--- config.mk ---
export PLATFORM = asap7
export DESIGN_NAME = alu8_top_flat
export DESIGN_NICKNAME = d
export VERILOG_FILES = /design/src/rtl/alu8_top_if.sv /design/src/rtl/alu8_top.sv /design/src/flat_wrapper.sv
export SDC_FILE = /design/constraint.sdc
export NUM_CORES = 1
export LEC_CHECK = 0
export ABC_AREA = 1
export BUFFER_PORTS_ARGS = -buffer_cell BUFx2_ASAP7_75t_R
export CAP_MARGIN = 20
export CORE_MARGIN = 1
export CORE_UTILIZATION = 60
export CORNER = BC
export DETAILED_ROUTE_END_ITERATION = 7
export HOLD_SLACK_MARGIN = 5.0
export PLACE_DENSITY = 0.86
export SLEW_MARGIN = 5
export SYNTH_ARGS = -nofsm -noshare
export SYNTH_HDL_FRONTEND = slang
export SYNTH_SLANG_ARGS = --single-unit
--- constraint.sdc ---
# times in ps, capacitances in fF
create_clock -name clk -period 260 [get_ports clk]
set_clock_uncertainty 5 [all_clocks]
set_input_delay 26 -clock clk [delete_from_list [all_inputs] [get_ports clk]]
set_output_delay 26 -clock clk [all_outputs]
set_load 5 [all_outputs]
--- src/rtl/alu8_top_if.sv ---
// Handshake and data bundle between an ALU controller (master) and alu8_top (slave).
interface alu8_top_if;
  logic        start_i;
  logic [1:0]  opcode_i;
  logic [7:0]  operandA_i;
  logic [7:0]  operandB_i;
  logic [15:0] result_o;
  logic        done_o;

  modport master (
    output start_i, opcode_i, operandA_i, operandB_i,
    input  result_o, done_o
  );

  modport slave (
    input  start_i, opcode_i, operandA_i, operandB_i,
    output result_o, done_o
  );
endinterface

--- src/rtl/alu8_top.sv ---
// 8-bit multi-cycle ALU: single-cycle ADD/SUB, 8-iteration shift-add MUL and
// restoring DIV, with a start/done handshake and a registered 16-bit result.
module alu8_top (
  input  logic       clk,
  input  logic       rst,
  alu8_top_if.slave  bus
);

  localparam logic [1:0] OP_ADD = 2'b00;
  localparam logic [1:0] OP_SUB = 2'b01;
  localparam logic [1:0] OP_MUL = 2'b10;
  localparam logic [1:0] OP_DIV = 2'b11;

  localparam logic [1:0] ST_IDLE = 2'd0;
  localparam logic [1:0] ST_MUL  = 2'd1;
  localparam logic [1:0] ST_DIV  = 2'd2;
  localparam logic [1:0] ST_DONE = 2'd3;

  logic [1:0]  state_q, state_d;
  logic [1:0]  op_q, op_d;
  logic [15:0] a_q, a_d;
  logic [7:0]  b_q, b_d;
  logic [15:0] acc_q, acc_d;
  logic [3:0]  cnt_q, cnt_d;
  logic [15:0] result_q, result_d;
  logic        done_q, done_d;
  logic [8:0]  remTmp;
  logic [8:0]  remDiff;

  // MUL: a_q is the left-shifting multiplicand, b_q the right-shifting multiplier.
  // DIV: a_q[7:0] shifts dividend bits out and quotient bits in; acc_q[7:0] is the remainder.
  always_comb begin
    state_d  = state_q;
    op_d     = op_q;
    a_d      = a_q;
    b_d      = b_q;
    acc_d    = acc_q;
    cnt_d    = cnt_q;
    result_d = result_q;
    done_d   = 1'b0;
    remTmp   = {acc_q[7:0], a_q[7]};
    remDiff  = remTmp - {1'b0, b_q};

    case (state_q)
      ST_IDLE: begin
        if (bus.start_i) begin
          op_d  = bus.opcode_i;
          a_d   = {8'h00, bus.operandA_i};
          b_d   = bus.operandB_i;
          cnt_d = 4'd8;
          case (bus.opcode_i)
            OP_ADD: begin
              acc_d   = {8'h00, bus.operandA_i} + {8'h00, bus.operandB_i};
              state_d = ST_DONE;
            end
            OP_SUB: begin
              acc_d   = {8'h00, bus.operandA_i} - {8'h00, bus.operandB_i};
              state_d = ST_DONE;
            end
            OP_MUL: begin
              acc_d   = 16'h0000;
              state_d = ST_MUL;
            end
            default: begin
              acc_d   = 16'h0000;
              state_d = ST_DIV;
            end
          endcase
        end
      end

      ST_MUL: begin
        if (b_q[0]) begin
          acc_d = acc_q + a_q;
        end
        a_d   = a_q << 1;
        b_d   = b_q >> 1;
        cnt_d = cnt_q - 4'd1;
        if (cnt_q == 4'd1) begin
          state_d = ST_DONE;
        end
      end

      ST_DIV: begin
        a_d = {8'h00, a_q[6:0], 1'b0};
        if (remTmp >= {1'b0, b_q}) begin
          acc_d  = {8'h00, remDiff[7:0]};
          a_d[0] = 1'b1;
        end else begin
          acc_d  = {8'h00, remTmp[7:0]};
        end
        cnt_d = cnt_q - 4'd1;
        if (cnt_q == 4'd1) begin
          state_d = ST_DONE;
        end
      end

      default: begin
        result_d = (op_q == OP_DIV) ? {acc_q[7:0], a_q[7:0]} : acc_q;
        done_d   = 1'b1;
        state_d  = ST_IDLE;
      end
    endcase
  end

  always_ff @(posedge clk or posedge rst) begin
    if (rst) begin
      state_q  <= ST_IDLE;
      op_q     <= OP_ADD;
      a_q      <= 16'h0000;
      b_q      <= 8'h00;
      acc_q    <= 16'h0000;
      cnt_q    <= 4'd0;
      result_q <= 16'h0000;
      done_q   <= 1'b0;
    end else begin
      state_q  <= state_d;
      op_q     <= op_d;
      a_q      <= a_d;
      b_q      <= b_d;
      acc_q    <= acc_d;
      cnt_q    <= cnt_d;
      result_q <= result_d;
      done_q   <= done_d;
    end
  end

  assign bus.result_o = result_q;
  assign bus.done_o   = done_q;

endmodule

--- src/flat_wrapper.sv ---
// flat-port wrapper written by rule: the top's interface ports become plain ports
module alu8_top_flat 
  (clk, rst, bus_start_i, bus_opcode_i, bus_operandA_i, bus_operandB_i, bus_result_o, bus_done_o);
  alu8_top_if bus_i ();
  input  logic clk;
  input  logic rst;
  input wire logic [$bits(bus_i.start_i)-1:0] bus_start_i;
  input wire logic [$bits(bus_i.opcode_i)-1:0] bus_opcode_i;
  input wire logic [$bits(bus_i.operandA_i)-1:0] bus_operandA_i;
  input wire logic [$bits(bus_i.operandB_i)-1:0] bus_operandB_i;
  output wire logic [$bits(bus_i.result_o)-1:0] bus_result_o;
  output wire logic [$bits(bus_i.done_o)-1:0] bus_done_o;
  assign bus_i.start_i = bus_start_i;
  assign bus_i.opcode_i = bus_opcode_i;
  assign bus_i.operandA_i = bus_operandA_i;
  assign bus_i.operandB_i = bus_operandB_i;
  assign bus_result_o = bus_i.result_o;
  assign bus_done_o = bus_i.done_o;
  alu8_top u_core (.clk(clk), .rst(rst), .bus(bus_i));
endmodule
==> parameters.txt, run 1 <==
Parameter                              Value

CTS
  Number of sinks driven by the clock tree    65
  Root buffer cell    BUFx4_ASAP7_75t_R
  Number of hold buffers added after CTS    7
  Resized cells post-CTS    0
  Clock tree from TritonCTS    built
  Maximum level of the CTS H-tree    3
  Number of buffers created by CTS    9
  Clock latency at the later pin of the worst-skew pair    ~47 ps
  Buffer depth of the longest clock path    2
  Buffer count from post-CTS setup fixing    0
  Clock transition at the registers of the reported paths    between 15 and 20 ps

Timing
  TNS Setup    0 ps
  Number of pins with negative max-slew slack in the final report    0
  Number of endpoints with negative hold slack in the final report    0
  Actual transition at the worst max-transition pin    approximately 140 ps
  Clock period minus final worst setup slack    between 200 and 250 ps
  Count of final setup violators    0
  Max Clk Rate    about 4100 MHz
  Crit share post-route    0.949
  Worst slew slack as a fraction of its limit    0.558
  Unrepaired setup endpoints after global routing    no

Worst setup path
  Maximum fanout along the worst path    7
  RR Endpoint    u_core.acc_q[6]$_DFFE_PP0P_
  CP required    ~290 ps
  Number of cells traversed by the worst register-to-register path    14
  Origin of the worst setup path    u_core.acc_q[2]$_DFFE_PP0P_
  Reg2reg setup slack    approximately 13 ps
  Termination of the worst setup path    u_core.acc_q[6]$_DFFE_PP0P_
  Worst setup SP type    flop
  Class of the most critical setup path    flop to flop
  Worst Setup End Kind    flop
  WP data arrival    between 200 and 300 ps
  Startpoint of the most critical register-to-register path    u_core.acc_q[2]$_DFFE_PP0P_

Finish
  Antenna cells    0
  Leading cell type in the layout, fill and taps excluded    INVx1_ASAP7_75t_R
  Fin nets    871
  Fraction of layout cells with a size suffix above 1    0.235
  Commonest cells after routing, fill and taps aside    INVx1_ASAP7_75t_R, NOR2x1_ASAP7_75t_R, NAND2x1_ASAP7_75t_R
  Area added between synthesis and finish    10.8%

Power and ir drop
  Internal power contribution    around 0.0021 W
  Final total power    around 0.0044 W
  Share of power burned in the clock network    0.063
  Sequential fraction of design power    0.200
  Share of total power in combinational logic    0.737
  Total power density per cell area    between 40000 and 50000 nW/um2
  Switching power of the nets    about 0.0022 W
  Static leakage    ~52 nW
  Worst VDD drop    12.2 mV
  Switching part of the total    0.514

Run
  Max capacitance violation total    0

Synthesis
  Xor/xnor share of the synthesized area    0.0899
  Main combinational cell family by area after synthesis    compound AO/OA/AOI/OAI gates
  Adder-cell share of the synthesized area    0.0142
  Biggest area consumer among synthesized cells    DFFASRHQNx1_ASAP7_75t_R
  Synthesized-area fraction occupied by ao, oa, aoi and oai cells    0.288
  Cell variety after synth    39
  Simple-Gate Fraction of Synth Area    0.237
  Part of the Yosys area used for sequential elements    0.275
  Count of synthesis-stage warnings from yosys    1
  Synth Cell Area    about 90 um2
  Avg Cell Area, Syn    roughly 0.12 um2
  Post-synth top area share    0.275
  Synthesized instance count    roughly 730
  Number of register bits inferred by synthesis    65
  Leading post-synthesis cells by cell area    DFFASRHQNx1_ASAP7_75t_R, NOR2x1_ASAP7_75t_R, AOI21x1_ASAP7_75t_R

Floorplanning
  Die Footprint    about 200 um2
  I/O pins    38
  Core footprint    approximately 140 um2
  Starting density of the core    0.620
  Die height    between 10 and 15 um
  Die Span X    between 10 and 15 um
  Number of rows in the core area    44

Route
  Number of detailed-routing iterations run before antenna repair    4
  Total number of vias    6671
  Count of routing violations after the opening detailed-route iteration    about 120
  DRT antenna net count    0
  Routed WL per cell    a little over 2 um
  Remaining routing DRC violations    0
  Drt total wl    between 1.5 and 2 mm
  WL M3    970 um
  Post-DR vias/cell    7.10
  Total routed wire length on the M2 layer    between 600 and 700 um
  M4 routed wirelength    about 240 um

Place
  Weighted congestion reported at the end of routability-driven placement    0.639
  Buffers on Ports    37
  HPWL reported at the end of detailed placement    roughly 1.6 mm

Min path
  Worst hold path class    primary input to flop

Global routing
  Wire length of the first global-routing pass    3.04 mm
  Grt total ovfl    0
  Maximum number of pins on one net before global-route repair    42
  Total routing usage reported by global routing    0.120
  Vias in the first global route    ~6200

Run status
  Result of the run    finished clean
==> Yosys cell counts <==
| library cell | count |
|---|---|
| OR3x1_ASAP7_75t_R | 1 |
| AO21x1_ASAP7_75t_R | 51 |
| AOI22x1_ASAP7_75t_R | 2 |
| INVx8_ASAP7_75t_R | 1 |
| OR2x2_ASAP7_75t_R | 5 |
| BUFx2_ASAP7_75t_R | 20 |
| AO22x1_ASAP7_75t_R | 2 |
| TIEHIx1_ASAP7_75t_R | 1 |
| OAI22x1_ASAP7_75t_R | 18 |
| NOR2x1_ASAP7_75t_R | 96 |
| AND3x2_ASAP7_75t_R | 1 |
| AND3x1_ASAP7_75t_R | 11 |
| AO32x1_ASAP7_75t_R | 10 |
| NAND3x1_ASAP7_75t_R | 5 |
| OR4x1_ASAP7_75t_R | 4 |
| FAx1_ASAP7_75t_R | 3 |
| AOI211x1_ASAP7_75t_R | 8 |
| NOR3x1_ASAP7_75t_R | 5 |
| OAI21x1_ASAP7_75t_R | 45 |
| OA22x2_ASAP7_75t_R | 1 |
| NAND2x1_ASAP7_75t_R | 76 |
| XOR2x2_ASAP7_75t_R | 30 |
| INVx1_ASAP7_75t_R | 118 |
| XNOR2x2_ASAP7_75t_R | 18 |
| OA21x2_ASAP7_75t_R | 15 |
| NAND2x2_ASAP7_75t_R | 1 |
| BUFx3_ASAP7_75t_R | 4 |
| MAJx2_ASAP7_75t_R | 5 |
| BUFx6f_ASAP7_75t_R | 6 |
| XOR2x1_ASAP7_75t_R | 2 |
| INVx4_ASAP7_75t_R | 1 |
| AND2x4_ASAP7_75t_R | 1 |
| OA211x2_ASAP7_75t_R | 9 |
| NOR2x2_ASAP7_75t_R | 6 |
| DFFASRHQNx1_ASAP7_75t_R | 65 |
| BUFx12f_ASAP7_75t_R | 1 |
| AOI21x1_ASAP7_75t_R | 65 |
| INVx2_ASAP7_75t_R | 4 |
| AND2x2_ASAP7_75t_R | 16 |
==> critical path, cell delays in order (launching register included) <==
cell and delay, ps:
DFFASRHQNx1_ASAP7_75t_R 44, BUFx3_ASAP7_75t_R 26, INVx8_ASAP7_75t_R 8, NOR2x2_ASAP7_75t_R 11
NOR2x2_ASAP7_75t_R 13, INVx2_ASAP7_75t_R 9, NOR2x2_ASAP7_75t_R 9, INVx2_ASAP7_75t_R 7
OAI21x1_ASAP7_75t_R 20, AOI21x1_ASAP7_75t_R 17, BUFx3_ASAP7_75t_R 21, INVx4_ASAP7_75t_R 7
NAND2x1_ASAP7_75t_R 10, NAND2x1_ASAP7_75t_R 8, AOI21x1_ASAP7_75t_R 8
==> through the flow <==
stage	cell area [um2]	worst slack, ps	util	cells	hold WS, ps
2_1_floorplan	92.3	19.3	-	797	23.9
3_3_place_gp	97.1	23.3	0.673	917	34.2
3_5_place_dp	97.1	21.0	0.673	917	34.0
4_1_cts	99.2	17.9	0.687	939	5.76
5_1_grt	99.2	7.04	0.687	939	5.06
6_report	99.2	13.2	0.687	939	7.62
==> kinds of logic after synthesis <==
logic type,count (synthesis)
adder cells (fa/ha/maj),8
other,1
buffers and inverters,155
AND/OR/NAND/NOR,228
AO/OA/AOI/OAI,226
XOR/XNOR,50
flip-flops,65
==> power by group through the flow <==
stage	sequential, W	combinational [W]	clock [W]
2_1_floorplan	0.000803	0.00288	0
3_3_place_gp	0.000873	0.00313	0
3_5_place_dp	0.000878	0.00318	0
4_1_cts	0.000870	0.00319	0.000274
5_1_grt	0.000883	0.00332	0.000285
6_report	0.000874	0.00321	0.000274
==> layer usage <==
metal / track usage / vias up / share of wire
M7: 0 / - / 0
M2: 0.277 / 3651 / 0.34
M1: - / 2522 / -
M4: 0.0253 / 39 / 0.13
M6: 0 / 0 / 0
M3: 0.248 / 459 / 0.51
M5: 0.0318 / 0 / 0.024
==> layout make-up <==
class	count	area, um2
Sequential cell	65	24.6
Clock buffer	13	1.47
Tie cell	65	2.84
Multi-Input combinational cell	512	56.3
Fill cell	739	45.1
Inverter	124	5.64
Timing Repair Buffer	70	5.60
Clock inverter	2	0.146
Tap cell	88	2.57
==> state kept, by name, summed over array words and instances, names as in the netlist <==
name / flops
u_core.op_q: 2
u_core.bus.result_o: 16
u_core.cnt_q: 4
u_core.bus.done_o: 1
u_core.b_q: 8
u_core.acc_q: 16
u_core.state_q: 2
u_core.a_q: 16
==> how the worst min path moves through the flow <==
| stage | start | end | slack (ps) | depth (start not counted) |
|---|---|---|---|---|
| 6_report | bus_operandA_i[3] | u_core.a_q[3]$_DFFE_PP0P_ | 8 | 3 |
| 5_1_grt | bus_operandA_i[3] | u_core.a_q[3]$_DFFE_PP0P_ | 5 | 3 |
| 4_1_cts | bus_operandA_i[3] | u_core.a_q[3]$_DFFE_PP0P_ | 6 | 3 |
| 3_5_place_dp | u_core.bus.result_o[11]$_DFFE_PP0N_ | u_core.bus.result_o[11]$_DFFE_PP0N_ | 34 | 1 |
| 3_3_place_gp | u_core.a_q[15]$_DFFE_PP0P_ | u_core.a_q[15]$_DFFE_PP0P_ | 34 | 1 |
| 2_1_floorplan | bus_opcode_i[0] | u_core.op_q[0]$_DFFE_PP0P_ | 24 | 1 |
No activity file was read; power rests on OpenSTA's default activity.
==> run 2: changes to the inputs <==
ABC_AREA = not set   (was 1)
==> parameters.txt, run 2 <==
Parameter                              Value

Synthesis
  Synth cell count leaders    DFFASRHQNx1_ASAP7_75t_R, INVx1_ASAP7_75t_R, AO21x1_ASAP7_75t_R, NAND2x1_ASAP7_75t_R, OA211x2_ASAP7_75t_R
  Part of the Yosys area used for sequential elements    0.311 (+0.0360)
  Number of register bits inferred by synthesis    65 (unchanged)
  Most instantiated library cell after synthesis    DFFASRHQNx1_ASAP7_75t_R
  Avg Cell Area, Syn    0.133 um2 (+9.1%)
  Count of synthesis-stage warnings from yosys    1 (unchanged)
  Cell variety after synth    35 (-10%)
  Post-synth top area share    0.311 (+0.0360)
  Post-synth ARST share    1.00 (unchanged)
  Main flop type after synthesis    DFFASRHQNx1_ASAP7_75t_R
  Leading post-synthesis cells by cell area    DFFASRHQNx1_ASAP7_75t_R, XNOR2x2_ASAP7_75t_R, OA211x2_ASAP7_75t_R
  Biggest area consumer among synthesized cells    DFFASRHQNx1_ASAP7_75t_R
  Synth Cell Area    79.2 um2 (-12%)
  Synthesized instance count    594 (-19%)

Floorplanning
  I/O pins    38 (unchanged)
  Number of rows in the core area    42 (-4.5%)
  Die Span X    13.5 um (-5.1%)
  Starting density of the core    0.610 (-0.0103)
  Die Footprint    182 um2 (-10%)
  Core footprint    130 um2 (-10%)
  Die height    13.5 um (-5.1%)

Min path
  Worst hold path class    primary input to flop

Power and ir drop
  Total power density per cell area    46400 nW/um2 (+5.5%)
  Static leakage    53.3 nW (+3.3%)
  Final total power    0.00426 W (-2.5%)
  Share of power burned in the clock network    0.079 (+0.016)
  Switching part of the total    0.426 (-0.0885)
  Sequential fraction of design power    0.194 (-0.006)
  Worst VDD drop    12.7 mV (+4.1%)
  Internal power contribution    0.00244 W (+15%)
  Switching power of the nets    0.00181 W (-19%)
  Share of total power in combinational logic    0.727 (-0.010)

Timing
  Count of final setup violators    2 (+2)
  Crit share post-route    1.00 (+0.0529)
  Clock period minus final worst setup slack    261 ps (+13.7 ps)
  Number of endpoints with negative hold slack in the final report    0 (unchanged)
  Post-layout worst setup margin    -0.506 ps (-13.7 ps)
  Actual transition at the worst max-transition pin    117 ps (-24.8 ps)
  Number of pins with negative max-slew slack in the final report    0 (unchanged)
  Unrepaired setup endpoints after global routing    yes
  TNS Setup    -0.774 ps (-0.774 ps)
  Worst slew slack as a fraction of its limit    0.635 (+0.0773)
  Max Clk Rate    3840 MHz (-5.3%)

Worst setup path
  Class of the most critical setup path    flop to flop
  WP data arrival    289 ps (+15 ps)
  Worst Setup End Kind    flop
  Worst setup SP type    flop
  Maximum fanout along the worst path    6 (-1)
  CP required    288 ps (about the same)

Finish
  Commonest cells after routing, fill and taps aside    DFFASRHQNx1_ASAP7_75t_R, TIEHIx1_ASAP7_75t_R, BUFx3_ASAP7_75t_R
  Antenna cells    0 (unchanged)
  Fraction of layout cells with a size suffix above 1    0.467 (+0.232)
  Fin nets    752 (-14%)
  Final instance area    91.7 um2 (-7.5%)
  Area added between synthesis and finish    15.8%

Route
  DRT antenna net count    0 (unchanged)
  Post-DR vias/cell    7.46 (+5.0%)
  Remaining routing DRC violations    0 (unchanged)
  Count of routing violations after the opening detailed-route iteration    212 (+72%)
  Drt total wl    1.70 mm (-10%)
  Total number of vias    6096 (-8.6%)
  Number of detailed-routing iterations run before antenna repair    4 (unchanged)
  Routed WL per cell    2.08 um (+3.2%)

CTS
  Clock latency at the later pin of the worst-skew pair    47 ps (about the same)
  Clock tree from TritonCTS    built
  Root buffer cell    BUFx4_ASAP7_75t_R
  Number of buffers created by CTS    9 (unchanged)
  Maximum level of the CTS H-tree    3 (unchanged)
  Number of sinks driven by the clock tree    65 (unchanged)
  Clock transition at the registers of the reported paths    16 ps (about the same)
  Buffer depth of the longest clock path    2 (unchanged)

Place
  Weighted congestion reported at the end of routability-driven placement    0.604 (-5.4%)
  Cell Area, Placed    88.1 um2 (-9.3%)
  HPWL reported at the end of detailed placement    1.35 mm (-14%)
  Buffers on Ports    37 (unchanged)

Global routing
  Maximum number of pins on one net before global-route repair    35 (-17%)
  Vias in the first global route    5487 (-11%)
  Total routing usage reported by global routing    0.117 (-0.00312)
  Grt total ovfl    0 (unchanged)
  Wire length of the first global-routing pass    2.68 mm (-12%)

Run
  Max capacitance violation total    0 (unchanged)

Run status
  Result of the run    finished with violations
  Violated checks    setup timing
==> run 2: cell types whose count changed in the layout (fill, tap and decap cells not counted), moves of 15 or more <==
cell / change
NAND2x1_ASAP7_75t_R: -27
NOR2x1_ASAP7_75t_R: -89
OA211x2_ASAP7_75t_R: +36
OAI21x1_ASAP7_75t_R: -32
XNOR2x2_ASAP7_75t_R: +15
BUFx3_ASAP7_75t_R: +37
AOI21x1_ASAP7_75t_R: -45
INVx1_ASAP7_75t_R: -61
OR2x2_ASAP7_75t_R: +20
MAJx2_ASAP7_75t_R: +30
==> run 2: layout make-up <==
| cell class | count | area [um2] |
|---|---|---|
| multi-input combinational | 422 | 48.3 |
| fill | 615 | 38.1 |
| sequential | 65 | 24.6 |
| timing repair buffer | 107 | 8.84 |
| tie | 65 | 2.84 |
| inverter | 58 | 2.57 |
| tap | 84 | 2.45 |
| clock buffer | 14 | 1.92 |
| clock inverter | 2 | 0.175 |
==> run 2: per-stage QoR <==
| step | worst slack (ps) | hold slack [ps] | utilization | cells |
|---|---|---|---|---|
| floorplan | -10.7 | 25.1 | - | 658 |
| global route | -6.70 | 5.63 | 0.707 | 817 |
| finish | -0.506 | 7.05 | 0.707 | 817 |
| CTS | 0.285 | 6.05 | 0.701 | 808 |
| detailed placement | -0.864 | 38.4 | 0.679 | 783 |
| global placement | 4.30 | 38.6 | 0.679 | 783 |
==> run 2: worst max-delay path, stage by stage (launching register included) <==
cell and delay (ps):
DFFASRHQNx1_ASAP7_75t_R 56, XOR2x2_ASAP7_75t_R 28, OR3x2_ASAP7_75t_R 26, OR5x1_ASAP7_75t_R 26, OA211x2_ASAP7_75t_R 32, OA21x2_ASAP7_75t_R 21
OR3x1_ASAP7_75t_R 24, AOI21x1_ASAP7_75t_R 10, AO221x2_ASAP7_75t_R 19
==> run 2: power by group through the flow <==
stage | clock network (W) | logic, W | registers (W)
finish | 0.000336 | 0.00309 | 0.000826
global route | 0.000353 | 0.00318 | 0.000836
CTS | 0.000338 | 0.00301 | 0.000823
detailed placement | 0 | 0.00297 | 0.000833
global placement | 0 | 0.00292 | 0.000826
floorplan | 0 | 0.00259 | 0.000769
==> run 2: cell families (layout without fill, tap and decap cells) <==
logic type | after synthesis | after routing | synth area share
compound gates | 200 | 200 | 0.286
xor+xnor | 57 | 57 | 0.115
fa+ha+maj | 38 | 38 | 0.0657
flops | 65 | 65 | 0.311
buf+inv | 106 | 181 | 0.0784
other cells | 1 | 65 | 0.000552
simple gates | 127 | 127 | 0.143
==> run 2: timing repair <==
item,in CTS,in global routing
gates resized for setup,1,0
endpoints found under the setup margin,4,10
hold buffers,6,1
setup buffers,3,8
hold endpoints to repair,35,2
pin swaps,2,6
==> run 2: final timing paths <==
| check | start | end | slack (ps) | cells past startpoint |
|---|---|---|---|---|
| worst max-delay path | u_core.acc_q[4]$_DFFE_PP0P_ | u_core.acc_q[7]$_DFFE_PP0P_ | -0.5 | 8 |
| worst min-delay path | bus_operandA_i[0] | u_core.a_q[0]$_DFFE_PP0P_ | 7 | 4 |
| worst max register to register | u_core.acc_q[4]$_DFFE_PP0P_ | u_core.acc_q[7]$_DFFE_PP0P_ | -0.5 | 8 |
| worst min register to register | u_core.a_q[15]$_DFFE_PP0P_ | u_core.a_q[15]$_DFFE_PP0P_ | 38 | 1 |
| max in group asynchronous | rst | u_core.a_q[2]$_DFFE_PP0P_ | 154 | 5 |
| min in group asynchronous | rst | u_core.bus.result_o[15]$_DFFE_PP0N_ | 15 | 4 |
==> run 2: routing by layer <==
metal,GRT usage,wire length [um],share of wire
M2,0.274,553,0.32
M3,0.241,853,0.50
M4,0.0316,274,0.16
M5,0.0224,23,0.014
M6,0,0,0
M7,0,0,0
